## src/rtl/uart_pkg.sv

```systemverilog
// Shared types and constants for the UART transmit controller.
package uart_pkg;

    typedef enum logic [1:0] {
        StIdle,
        StStart,
        StData,
        StStop
    } tx_state_e;

    localparam logic [1:0] ADDR_DATA   = 2'd0;
    localparam logic [1:0] ADDR_DIV    = 2'd1;
    localparam logic [1:0] ADDR_STATUS = 2'd2;

    localparam logic [15:0] DIV_RESET_DEFAULT = 16'd868;

endpackage

```

## src/rtl/uart_fifo.sv

```systemverilog
// Synchronous byte FIFO with full/empty flags and an occupancy count.
module uart_fifo #(
    parameter int unsigned Depth = 8,
    parameter int unsigned Width = 8
) (
    input  logic                         clk_i,
    input  logic                         rst_ni,
    input  logic                         push_i,
    input  logic [Width-1:0]             wdata_i,
    input  logic                         pop_i,
    output logic [Width-1:0]             rdata_o,
    output logic                         full_o,
    output logic                         empty_o,
    output logic [$clog2(Depth+1)-1:0]   count_o
);

    localparam int unsigned PtrW = $clog2(Depth);
    localparam int unsigned CntW = $clog2(Depth + 1);

    logic [Width-1:0] mem_q [Depth];
    logic [PtrW-1:0]  wr_ptr_q, wr_ptr_d;
    logic [PtrW-1:0]  rd_ptr_q, rd_ptr_d;
    logic [CntW-1:0]  count_q, count_d;
    logic             do_push, do_pop;

    assign full_o  = (count_q == CntW'(Depth));
    assign empty_o = (count_q == '0);
    assign count_o = count_q;
    assign rdata_o = mem_q[rd_ptr_q];

    // Flags are sampled before this cycle's pop, so a push into a full FIFO is lost.
    assign do_push = push_i && !full_o;
    assign do_pop  = pop_i && !empty_o;

    always_comb begin
        wr_ptr_d = wr_ptr_q;
        rd_ptr_d = rd_ptr_q;
        count_d  = count_q;
        if (do_push) begin
            wr_ptr_d = wr_ptr_q + PtrW'(1);
        end
        if (do_pop) begin
            rd_ptr_d = rd_ptr_q + PtrW'(1);
        end
        case ({do_push, do_pop})
            2'b10:   count_d = count_q + CntW'(1);
            2'b01:   count_d = count_q - CntW'(1);
            default: count_d = count_q;
        endcase
    end

    always_ff @(posedge clk_i or negedge rst_ni) begin
        if (!rst_ni) begin
            wr_ptr_q <= '0;
            rd_ptr_q <= '0;
            count_q  <= '0;
        end else begin
            wr_ptr_q <= wr_ptr_d;
            rd_ptr_q <= rd_ptr_d;
            count_q  <= count_d;
        end
    end

    always_ff @(posedge clk_i) begin
        if (do_push) begin
            mem_q[wr_ptr_q] <= wdata_i;
        end
    end

endmodule

```

## src/rtl/uart_tx_ctrl.sv

```systemverilog
// CPU-programmable UART transmitter: register file, TX FIFO and 8N1 framing FSM.
module uart_tx_ctrl
    import uart_pkg::*;
#(
    parameter int unsigned FIFO_DEPTH = 8,
    parameter logic [15:0] DIV_RESET  = DIV_RESET_DEFAULT
) (
    input  logic        clk,
    input  logic        rst,
    input  logic        wr_en,
    input  logic        rd_en,
    input  logic [1:0]  addr,
    input  logic [31:0] wdata,
    output logic [31:0] rdata,
    output logic        uart_s_out,
    output logic        tx_busy
);

    localparam int unsigned CntW = $clog2(FIFO_DEPTH + 1);

    logic            fifo_push, fifo_pop, fifo_full, fifo_empty;
    logic [7:0]      fifo_head;
    logic [CntW-1:0] fifo_count;
    logic [3:0]      count4;
    logic            wr_data;

    tx_state_e   state_q, state_d;
    logic [15:0] div_reg_q, div_reg_d;
    logic [15:0] div_act_q, div_act_d;
    logic [15:0] baud_cnt_q, baud_cnt_d;
    logic [2:0]  bit_idx_q, bit_idx_d;
    logic [7:0]  shift_q, shift_d;
    logic        line_q, line_d;
    logic        ovf_q, ovf_d;
    logic        baud_done;

    logic unused_wdata;
    assign unused_wdata = ^wdata[31:16];

    uart_fifo #(
        .Depth (FIFO_DEPTH),
        .Width (8)
    ) u_fifo (
        .clk_i   (clk),
        .rst_ni  (rst),
        .push_i  (fifo_push),
        .wdata_i (wdata[7:0]),
        .pop_i   (fifo_pop),
        .rdata_o (fifo_head),
        .full_o  (fifo_full),
        .empty_o (fifo_empty),
        .count_o (fifo_count)
    );

    assign wr_data   = wr_en && (addr == ADDR_DATA);
    assign fifo_push = wr_data && !fifo_full;
    assign tx_busy   = (state_q != StIdle) || !fifo_empty;
    assign count4    = 4'(fifo_count);
    assign baud_done = (baud_cnt_q == 16'd0);

    always_comb begin
        div_reg_d = div_reg_q;
        ovf_d     = ovf_q;
        if (wr_en && (addr == ADDR_DIV)) begin
            div_reg_d = (wdata[15:0] == 16'd0) ? 16'd1 : wdata[15:0];
        end
        if (wr_data && fifo_full) begin
            ovf_d = 1'b1;
        end else if (wr_en && (addr == ADDR_STATUS) && wdata[2]) begin
            ovf_d = 1'b0;
        end
    end

    always_comb begin
        state_d    = state_q;
        div_act_d  = div_act_q;
        baud_cnt_d = baud_cnt_q;
        bit_idx_d  = bit_idx_q;
        shift_d    = shift_q;
        line_d     = line_q;
        fifo_pop   = 1'b0;
        unique case (state_q)
            StIdle: begin
                line_d = 1'b1;
                if (!fifo_empty) begin
                    fifo_pop   = 1'b1;
                    shift_d    = fifo_head;
                    div_act_d  = div_reg_q;
                    baud_cnt_d = div_reg_q - 16'd1;
                    line_d     = 1'b0;
                    state_d    = StStart;
                end
            end
            StStart: begin
                if (baud_done) begin
                    line_d     = shift_q[0];
                    shift_d    = shift_q >> 1;
                    bit_idx_d  = 3'd0;
                    baud_cnt_d = div_act_q - 16'd1;
                    state_d    = StData;
                end else begin
                    baud_cnt_d = baud_cnt_q - 16'd1;
                end
            end
            StData: begin
                if (baud_done) begin
                    baud_cnt_d = div_act_q - 16'd1;
                    if (bit_idx_q == 3'd7) begin
                        line_d  = 1'b1;
                        state_d = StStop;
                    end else begin
                        line_d    = shift_q[0];
                        shift_d   = shift_q >> 1;
                        bit_idx_d = bit_idx_q + 3'd1;
                    end
                end else begin
                    baud_cnt_d = baud_cnt_q - 16'd1;
                end
            end
            StStop: begin
                if (baud_done) begin
                    // Back-to-back frames: the next start bit follows the stop bit directly.
                    if (!fifo_empty) begin
                        fifo_pop   = 1'b1;
                        shift_d    = fifo_head;
                        div_act_d  = div_reg_q;
                        baud_cnt_d = div_reg_q - 16'd1;
                        line_d     = 1'b0;
                        state_d    = StStart;
                    end else begin
                        line_d  = 1'b1;
                        state_d = StIdle;
                    end
                end else begin
                    baud_cnt_d = baud_cnt_q - 16'd1;
                end
            end
            default: begin
                line_d  = 1'b1;
                state_d = StIdle;
            end
        endcase
    end

    always_ff @(posedge clk or negedge rst) begin
        if (!rst) begin
            state_q    <= StIdle;
            div_reg_q  <= DIV_RESET;
            div_act_q  <= DIV_RESET;
            baud_cnt_q <= 16'd0;
            bit_idx_q  <= 3'd0;
            shift_q    <= 8'd0;
            line_q     <= 1'b1;
            ovf_q      <= 1'b0;
        end else begin
            state_q    <= state_d;
            div_reg_q  <= div_reg_d;
            div_act_q  <= div_act_d;
            baud_cnt_q <= baud_cnt_d;
            bit_idx_q  <= bit_idx_d;
            shift_q    <= shift_d;
            line_q     <= line_d;
            ovf_q      <= ovf_d;
        end
    end

    assign uart_s_out = line_q;

    always_comb begin
        rdata = 32'd0;
        if (rd_en) begin
            case (addr)
                ADDR_DIV:    rdata = {16'd0, div_reg_q};
                ADDR_STATUS: rdata = {20'd0, count4, 4'd0, fifo_empty, ovf_q, fifo_full, tx_busy};
                default:     rdata = 32'd0;
            endcase
        end
    end

endmodule

```

## config.mk

```make
export PLATFORM = ihp-sg13g2
export DESIGN_NAME = uart_tx_ctrl
export DESIGN_NICKNAME = d
export VERILOG_FILES = /design/src/rtl/uart_pkg.sv /design/src/rtl/uart_fifo.sv /design/src/rtl/uart_tx_ctrl.sv
export SDC_FILE = /design/constraint.sdc
export NUM_CORES = 1
export LEC_CHECK = 0
export ABC_AREA = 1
export BUFFER_PORTS_ARGS = -buffer_cell sg13g2_buf_2
export CORE_UTILIZATION = 64
export DETAILED_ROUTE_END_ITERATION = 12
export GPL_ROUTABILITY_DRIVEN = 0
export MAX_ROUTING_LAYER = Metal4
export PLACE_DENSITY = 0.94
export SETUP_SLACK_MARGIN = 0.15
export SKIP_LAST_GASP = 1
export SYNTH_ARGS = -nofsm -noshare
export SYNTH_HDL_FRONTEND = slang
export SYNTH_SLANG_ARGS = --single-unit
```

## constraint.sdc

```tcl
create_clock -name clk -period 4.1 [get_ports clk]
set_clock_uncertainty 0.2 [all_clocks]
set_input_delay 0.82 -clock clk [delete_from_list [all_inputs] [get_ports clk]]
set_output_delay 0.82 -clock clk [all_outputs]
set_load 0.02 [all_outputs]
```

==> results of run 1 <==
[power breakdown]
group | switching (mW) | total [mW] | internal (mW)
registers | 0.238 | 2.79 | 2.55
logic | 0.795 | 1.20 | 0.406
clock network | 0.511 | 1.67 | 1.16
total | 1.54 | 5.66 | 4.12
[state kept, by name, indices dropped and copies added, names as in the netlist]
name and cells:
ovf_q 1, u_fifo.mem_q 64, state_q 2, uart_s_out 1, u_fifo.rd_ptr_q 3, u_fifo.count_o 4, bit_idx_q 3, div_act_q 16
u_fifo.wr_ptr_q 3, div_reg_q 16, baud_cnt_q 16, shift_q 8
[worst register-to-register path: stages (launching register included)]
cell and delay, ns:
dfrbpq_1 0.19, nor2_2 0.11, nand3_1 0.18, nor3_2 0.19
nand3_1 0.19, nor3_2 0.13, nand3_1 0.19, nor3_2 0.18
nand3_1 0.16, nand2_2 0.12, nand3_1 0.27, buf_1 0.21
buf_1 0.17, buf_1 0.18, o21ai_1 0.14
[cell families (layout without fill, tap and decap cells)]
logic type      after synthesis  after routing  share of synthesized area (%)
compound gates              254            254                           18.7
xor+xnor                     25             25                           2.81
buf+inv                     166            265                           8.15
flops                       137            137                           52.0
mux                           1              1                          0.140
other cells                   2             80                          0.112
simple gates                298            298                           18.1
[final cells by class]
class                   instances  area, um2  share of cell area (%)
repair buffers                101        804                    5.23
inverters                     106        579                    3.77
tie cells                      80        581                    3.78
clock inverters                 9       49.0                   0.319
clock buffers                  49       1500                    9.79
flip-flops and latches        137       6710                    43.7
multi-input cells             578       5140                    33.4
[routing by layer]
| layer | vias up | global-route usage, % |
|---|---|---|
| Metal5 | - | - |
| Metal4 | 0 | 2.40 |
| Metal3 | 605 | 16.0 |
| Metal2 | 3232 | 36.1 |
| Metal1 | 3280 | - |
[cell usage in the layout (no fill, tap or decap), types with 33 or more instances in the layout]
cell,netlist,layout
nor2_1,63,63
buf_2,4,39
buf_1,53,62
nand2_1,169,169
tiehi,1,64
buf_8,1,33
a21oi_1,56,56
o21ai_1,165,165
inv_1,105,114
dfrbpq_1,137,137
[how the worst max path moves through the flow]
| stage | from | end | slack (ns) |
|---|---|---|---|
| 6_report | baud_cnt_q[0]$_DFF_PN0_ | div_act_q[15]$_DFFE_PN0P_ | 1.14 |
| 3_5_place_dp | baud_cnt_q[0]$_DFF_PN0_ | div_act_q[15]$_DFFE_PN0P_ | 1.27 |
| 5_1_grt | baud_cnt_q[0]$_DFF_PN0_ | shift_q[6]$_DFFE_PN0P_ | 0.89 |
| 2_1_floorplan | addr[0] | rdata[10] | 1.63 |
| 3_3_place_gp | addr[0] | rdata[1] | 1.33 |
| 4_1_cts | baud_cnt_q[0]$_DFF_PN0_ | div_act_q[15]$_DFFE_PN0P_ | 1.19 |
==> flow_summary.yaml, run 1 <==
routing:
  drc: 0
  dr.max_layer_used: "Metal4"
  firstDrtPassIters: 5
  dr_wl_metal3_mm: 10.6
  via_count: 7117
  metal2_length_mm: 15.2
  drtIter0Drc: 816
  ant_nets: 0
  vias_per_cell: 6.71
  wl_metal4_mm: 3.85
  drt_wl_total_mm: 29.6
  routedWlPerCell_um: 28.0
setup_path:
  cp-end-kind: "register"
  cp_common_cell: "nand3_1"
  cp-start-kind: "register"
  r2r_end: "div_act_q[15]$_DFFE_PN0P_"
  slowest_delay_ns: 0.27
  path_max_fanout: 8
  reg2reg_slack_ns: 1.14
  crit_chain: "nor2_2 > nand3_1 > nor3_2 > nand3_1 > nor3_2 > nand3_1 > nor3_2 > nand3_1 > nand2_2 > nand3_1 > buf_1 > buf_1 > buf_1 > o21ai_1"
  cpMaxStageDelayCell: "nand3_1"
  cp_top_family: "simple AND/OR/NAND/NOR gates"
  arrival_ns: 2.98
  crit_buf_inv: 3
  r2r_cells: 14
  r2r_start: "baud_cnt_q[0]$_DFF_PN0_"
  critPathKind: "reg2reg"
  cp_num_cells: 14
  required_ns: 4.12
logic_synthesis:
  synth_top_cell_by_area: "dfrbpq_1"
  synth_area_um2: 12900
  synth_top_cells_by_area: "dfrbpq_1 (52%), o21ai_1 (12%), nand2_1 (9.5%)"
  synth_top_cell_area_share_pct: 52.0
  syn_area_per_cell_um2: 14.6
  yosys_register_bits: 137
  yosysSeqAreaShare_pct: 52.0
  yosysUniqueCellTypes: 30
  syn-instance-count: 883
  ys_warn_count: 1
  synthTopCellsByCount: "nand2_1 (169), o21ai_1 (165), dfrbpq_1 (137)"
  synth_top_flop_cell: "dfrbpq_1"
  yosysMostFrequentCell: "nand2_1"
timing:
  drv_fanout: 1
  period_needed_ns: 2.96
  rsz0062_at_grt: "no"
  max_clock_freq_mhz: 338
  hold_violations: 0
  setup_viol: 0
  worstMarginPinSlew_ns: 0.358
  tns_ns: 0
  whs_ns: 0.0796
  setup_ws_ns: 1.14
  slew_viol_final: 0
  post-route-period-util_pct: 72.1
  maxSlewHeadroom_pct: 85.7
floorplanning:
  die_h_um: 177
  rows: 37
  pin_count: 72
  core-area_um2: 19800
  dieArea_um2: 31400
  tap_cells: 0
  die_w_um: 177
  start_util_pct: 65.2
final_layout:
  final_cells: 1060
  final_util_pct: 77.6
  final_cell_area_um2: 15400
  drive_gt1_share_pct: 8.96
  syn2layout_area_growth_pct: 19.0
  layout.nets: 1091
  diodes: 0
  fillerInstances: 706
cts:
  cts_setup_buffers: 0
  cts_hold_buffers: 0
  cts_resized: 0
  clk_pin_slew_ns: 0.03
  cts_num_sinks: 137
  clockBufferDepth: 3
  clkLatencyLatePin_ns: 0.37
  root_buffer: "buf_8"
  cts_tree: "done"
  cts_max_level: 5
  numCtsBuffers: 49
run_status:
  status: "finished, violations left"
  violations: "fanout limit"
flow_run:
  drv_cap: 0
grt:
  grt_usage_pct: 18.0
  grt_max_degree: 17
  overflow: 0
  grt_pass1_vias: 6634
  grt_pass1_wl_mm: 46.2
  antenna_found_initial: 0
placed_design:
  dp_cells: 1002
  dp_hpwl_mm: 18.8
  dpl_cell_area_um2: 13800
  io_buffers: 39
  dpl_worst_slack_ns: 1.27
power_and_ir_drop:
  powerDensity_nw_per_um2: 369
  p_total_mw: 5.66
  max-vdd-ir-drop_v: 0.00516
  p_leak_nw: 412
hold_path:
  hold_end: "u_fifo.wr_ptr_q[0]$_DFFE_PN0P_"
  min_path_cells: 1
  min-delay-path-class: "reg2reg"
  hp-start: "u_fifo.wr_ptr_q[0]$_DFFE_PN0P_"
Power figures use the tool's default switching activity.
==> run 2: changes to the inputs <==
--- a/config.mk
+++ b/config.mk
@@ -7,11 +7,11 @@
 export LEC_CHECK = 0
 export ABC_AREA = 1
 export BUFFER_PORTS_ARGS = -buffer_cell sg13g2_buf_2
-export CORE_UTILIZATION = 64
+export CORE_UTILIZATION = 59
 export DETAILED_ROUTE_END_ITERATION = 12
 export GPL_ROUTABILITY_DRIVEN = 0
 export MAX_ROUTING_LAYER = Metal4
-export PLACE_DENSITY = 0.94
+export PLACE_DENSITY = 0.88
 export SETUP_SLACK_MARGIN = 0.15
 export SKIP_LAST_GASP = 1
 export SYNTH_ARGS = -nofsm -noshare
==> constraint.sdc (replaced) <==
create_clock -name clk -period 2.9 [get_ports clk]
set_clock_uncertainty 0.2 [all_clocks]
set_input_delay 0.58 -clock clk [delete_from_list [all_inputs] [get_ports clk]]
set_output_delay 0.58 -clock clk [all_outputs]
set_load 0.02 [all_outputs]
==> run 2 against run 1 <==
  * The flow still finishes with violations (fanout limit)
  * Via count is 4.3% lower
  * Core utilization is 4.4 points lower
  * Sequential cell count stayed put
  * Design area up 0.83%
  * Wire length shrank 7.9%
  * Fmax up 15%
  * Final cell count grew 1.3%
  * Die area increased by 6.8%
  * Power grew 40%
  * Clock-buffer cell count stayed put
  * Highest routed layer unchanged
  * First-iteration DRC count is 18% lower
==> flow_summary.yaml, run 2 (synthesis results as in run 1) <==
timing:
  worstMarginPinSlew_ns: 0.413
  setup_viol: 0
  drv_fanout: 1
  period_needed_ns: 2.57
  tns_ns: 0
  max_clock_freq_mhz: 389
  post-route-period-util_pct: 88.7
  maxSlewHeadroom_pct: 83.5
  hold_violations: 0
  slew_viol_final: 0
  rsz0062_at_grt: "no"
final_layout:
  final_cell_mix: "nand2_1 (169), o21ai_1 (165), dfrbpq_1 (137)"
  final_util_pct: 73.2
  top_register: "u_fifo.mem_q"
  syn2layout_area_growth_pct: 19.9
  final_cells: 1074
  final_common_cell: "nand2_1"
  largest_reg_flops: 64
  layout.nets: 1105
  drive_gt1_share_pct: 9.59
  diodes: 0
routing:
  routedWlPerCell_um: 25.4
  drtIter0Drc: 670
  firstDrtPassIters: 5
  via_count: 6814
  dr.max_layer_used: "Metal4"
  ant_nets: 0
  metal2_length_mm: 14.1
  wl_metal4_mm: 2.96
  vias_per_cell: 6.34
  dr_wl_metal3_mm: 10.2
  drt_wl_total_mm: 27.3
  drc: 0
power_and_ir_drop:
  p_leak_nw: 470
  max-vdd-ir-drop_v: 0.0114
  powerDensity_nw_per_um2: 511
  p_total_mw: 7.92
hold_path:
  min-delay-path-class: "reg2reg"
floorplanning:
  die_w_um: 183
  start_util_pct: 61.0
  pin_count: 72
  core-area_um2: 21200
  dieArea_um2: 33500
  die_h_um: 183
  tap_cells: 0
  rows: 38
cts:
  cts_num_sinks: 137
  cts_tree: "done"
  cts_max_level: 5
  root_buffer: "buf_8"
  numCtsBuffers: 49
  clockBufferDepth: 3
  clkLatencyLatePin_ns: 0.37
  clk_pin_slew_ns: 0.02
setup_path:
  cp-end-kind: "register"
  arrival_ns: 2.61
  critPathKind: "reg2reg"
  required_ns: 2.94
  cp-start-kind: "register"
  path_max_fanout: 8
grt:
  antenna_found_initial: 0
  grt_usage_pct: 15.3
  overflow: 0
  grt_max_degree: 17
  grt_pass1_wl_mm: 42.6
  grt_pass1_vias: 6379
run_status:
  status: "finished, violations left"
  violations: "fanout limit"
flow_run:
  drv_cap: 0
placed_design:
  io_buffers: 39
  dp_cells: 1005
  dp_hpwl_mm: 18.8
[run 2: cell type report]
| type | count | area [um2] |
|---|---|---|
| Sequential cell | 137 | 6710 |
| Inverter | 106 | 579 |
| Clock buffer | 49 | 1500 |
| Timing Repair Buffer | 115 | 924 |
| Fill cell | 894 | 5670 |
| Tie cell | 80 | 581 |
| Multi-Input combinational cell | 578 | 5150 |
| Clock inverter | 9 | 49.0 |
[run 2: worst max-delay path: stages (launching register included)]
cell and delay [ns]:
dfrbpq_1 0.19, nor2_2 0.11, nand3_1 0.17, nor3_2 0.18, nand3_1 0.17, nor3_2 0.13
nand3_1 0.17, nor3_2 0.14, nand3_1 0.17, buf_2 0.17, nor2_1 0.15, inv_1 0.13
a21oi_2 0.12, inv_1 0.07, a21oi_1 0.10, o21ai_1 0.07
[run 2: repair_timing]
item                       4_1_cts  5_1_grt
setup buffers                    0       11
hold buffers                     0        0
gates resized for setup          0        4
setup endpoints to repair        0       42
[run 2: power by group]
group	internal (mW)	total (mW)	switching [mW]
registers	3.61	3.93	0.316
clock network	1.64	2.34	0.698
logic	0.589	1.65	1.06
total	5.84	7.92	2.08
[run 2: metal layers]
layer | global-route usage (%) | up-vias
Metal5 | - | -
Metal4 | 1.21 | 0
Metal3 | 14.0 | 427
Metal2 | 31.1 | 3080
Metal1 | - | 3307
[run 2: path summary, 6_finish.rpt]
check                                         start                         to  slack (ns)  depth (start not counted)
setup / recovery            baud_cnt_q[1]$_DFF_PN0_   bit_idx_q[1]$_DFFE_PN0P_        0.33                         15
hold / removal             bit_idx_q[2]$_DFFE_PN0P_   bit_idx_q[2]$_DFFE_PN0P_        0.09                          2
setup reg to reg            baud_cnt_q[1]$_DFF_PN0_   bit_idx_q[1]$_DFFE_PN0P_        0.33                         15
hold reg to reg            bit_idx_q[2]$_DFFE_PN0P_   bit_idx_q[2]$_DFFE_PN0P_        0.09                          2
max in group asynchronous                       rst     uart_s_out$_DFFE_PN1P_        1.52                          4
min in group asynchronous                       rst  div_reg_q[15]$_DFFE_PN0P_        0.23                          1
[run 2: stage by stage]
stage / hold WS (ns) / setup WS, ns / instance area, um2
global placement: 0.0708 / 0.312 / 13800
finish: 0.0861 / 0.327 / 15500
global route: 0.0925 / 0.107 / 15500
floorplan: 0.0605 / 0.813 / 13500
detailed placement: 0.0740 / 0.232 / 13800
CTS: 0.0836 / 0.213 / 15400
==> run 3: changes to the inputs <==
--- a/config.mk
+++ b/config.mk
@@ -12,6 +12,7 @@
 export GPL_ROUTABILITY_DRIVEN = 0
 export MAX_ROUTING_LAYER = Metal4
 export PLACE_DENSITY = 0.88
+export REMOVE_ABC_BUFFERS = 1
 export SETUP_SLACK_MARGIN = 0.15
 export SKIP_LAST_GASP = 1
 export SYNTH_ARGS = -nofsm -noshare
==> run 3 against run 2 <==
  * Largest power group unchanged
  * First-iteration DRC count shrank 27%
  * Core utilization fell by 0.10 points
  * Power shrank 0.76%
  * Fmax increased by 1.4%
  * Sequential cell count is the same
  * Register-to-register slack better by 0.03 ns
  * Largest cell class unchanged
  * The run still ends with fanout limit unresolved
  * Die area unchanged
  * Hold slack improved by 0.0042 ns
==> flow_summary.yaml, run 3 (synthesis results as in run 1) <==
cts:
  clockBufferDepth: 3
  numCtsBuffers: 49
  cts_hold_buffers: 0
  clk_pin_slew_ns: 0.02
  clkLatencyLatePin_ns: 0.37
  cts_tree: "done"
  cts_max_level: 5
  cts_num_sinks: 137
  root_buffer: "buf_8"
floorplanning:
  dieArea_um2: 33500
  pin_count: 72
  die_h_um: 183
  core-area_um2: 21200
  start_util_pct: 61.0
  tap_cells: 0
  rows: 38
  die_w_um: 183
final_layout:
  layout.nets: 1104
  syn2layout_area_growth_pct: 19.8
  final_common_cell: "nand2_1"
  drive_gt1_share_pct: 9.32
  final_cell_mix: "nand2_1 (169), o21ai_1 (165), dfrbpq_1 (137)"
  largest_reg_flops: 64
  top_register: "u_fifo.mem_q"
  diodes: 0
  final_cells: 1073
timing:
  slew_viol_final: 0
  rsz0062_at_grt: "no"
  setup_viol: 0
  hold_violations: 0
  setup_ws_ns: 0.362
  max_clock_freq_mhz: 394
  drv_fanout: 1
  maxSlewHeadroom_pct: 85.3
  tns_ns: 0
  worstMarginPinSlew_ns: 0.369
  post-route-period-util_pct: 87.5
  period_needed_ns: 2.54
grt:
  grt_max_degree: 17
  metal2_usage_pct: 28.1
  grt_pass1_wl_mm: 40.3
  overflow: 0
  use_metal3_pct: 14.1
  top_usage_layer: "Metal2"
  use_metal4_pct: 1.09
  antenna_found_initial: 0
  grt_pass1_vias: 6239
  grt_usage_pct: 14.4
routing:
  ant_nets: 0
  firstDrtPassIters: 4
  routedWlPerCell_um: 24.0
  drt_wl_total_mm: 25.7
  vias_per_cell: 6.07
  drc: 0
  via_count: 6512
  drtIter0Drc: 489
setup_path:
  path_max_fanout: 8
  cp-end-kind: "register"
  r2r_cells: 15
  cp-start-kind: "register"
  cpMaxStageDelayCell: "dfrbpq_1"
  critPathKind: "reg2reg"
  crit_chain: "nor2_2 > nand3_1 > nor3_2 > nand3_1 > nor3_2 > nand3_1 > nor3_2 > nand3_1 > nand2_2 > inv_1 > a221oi_1 > buf_2 > buf_2 > nor2_1 > a21oi_1"
  r2r_end: "shift_q[5]$_DFFE_PN0P_"
  required_ns: 2.94
  slowest_delay_ns: 0.20
  cp_num_cells: 15
  arrival_ns: 2.58
  r2r_start: "baud_cnt_q[0]$_DFF_PN0_"
  reg2reg_slack_ns: 0.36
  cp_common_cell: "nand3_1"
  crit_buf_inv: 3
  cp_top_family: "simple AND/OR/NAND/NOR gates"
  endpoint: "shift_q[5]$_DFFE_PN0P_"
  startpoint: "baud_cnt_q[0]$_DFF_PN0_"
hold_path:
  hp-start: "u_fifo.mem_q[3][6]$_DFFE_PP_"
  min-delay-path-class: "reg2reg"
placed_design:
  dpl_worst_slack_ns: 0.181
  dp_hpwl_mm: 18.6
  dp_cells: 1007
  io_buffers: 39
power_and_ir_drop:
  max-vdd-ir-drop_v: 0.00510
  p_total_mw: 7.86
  p_leak_nw: 466
  powerDensity_nw_per_um2: 508
run_status:
  status: "finished, violations left"
  violations: "fanout limit"
flow_run:
  drv_cap: 0
[run 3: cell count changes in the layout (fill, tap and decap cells not counted)]
| cell | delta |
|---|---|
| nor2_1 | -1 |
| nor3_2 | -1 |
| nor2_2 | +1 |
| buf_2 | -2 |
| buf_1 | +2 |
| buf_4 | -1 |
| nor3_1 | +1 |
[run 3: routing by layer]
metal / up-vias / routed length, um
Metal4: 0 / 2040
Metal5: - / 0
Metal3: 305 / 9690
Metal2: 2899 / 14000
Metal1: 3308 / -
[run 3: where the power goes]
part / total [mW] / internal, mW / switching, mW
sequential: 3.92 / 3.61 / 0.309
combinational: 1.61 / 0.585 / 1.03
clock: 2.33 / 1.64 / 0.685
total: 7.86 / 5.84 / 2.02
[run 3: worst min-delay path, stage by stage, from the launching register on]
cell,delay [ns]
dfrbpq_1,0.17
nand2_1,0.04
o21ai_1,0.04
[run 3: through the flow]
stage / util, % / hold WS [ns] / area (um2)
after floorplan: - / 0.0605 / 13000
after global placement: 65.5 / 0.0708 / 13900
after detailed placement: 65.5 / 0.0777 / 13900
after CTS: 72.9 / 0.0845 / 15400
after global routing: 73.1 / 0.104 / 15500
final: 73.1 / 0.0902 / 15500
[run 3: cell type report]
cell class                      instances  area [um2]
Sequential cell                       137        6710
Fill cell                             925        5690
Clock buffer                           49        1500
Clock inverter                          9        49.0
Multi-Input combinational cell        578        5140
Timing Repair Buffer                  114         905
Tie cell                               80         581
Inverter                              106         579
[run 3: worst min-delay path by stage]
stage	to	slack (ns)	cells past startpoint
2_1_floorplan	u_fifo.wr_ptr_q[0]$_DFFE_PN0P_	0.06	1
3_3_place_gp	bit_idx_q[2]$_DFFE_PN0P_	0.07	2
3_5_place_dp	u_fifo.wr_ptr_q[0]$_DFFE_PN0P_	0.08	1
4_1_cts	bit_idx_q[2]$_DFFE_PN0P_	0.08	2
5_1_grt	u_fifo.wr_ptr_q[0]$_DFFE_PN0P_	0.10	1
6_report	u_fifo.mem_q[3][6]$_DFFE_PP_	0.09	2
[run 3: what timing repair did]
item                       in CTS  in global routing
setup endpoints to repair       1                 37
setup buffers                   2                  6
gates resized for setup         0                  1
pin swaps                       0                  6
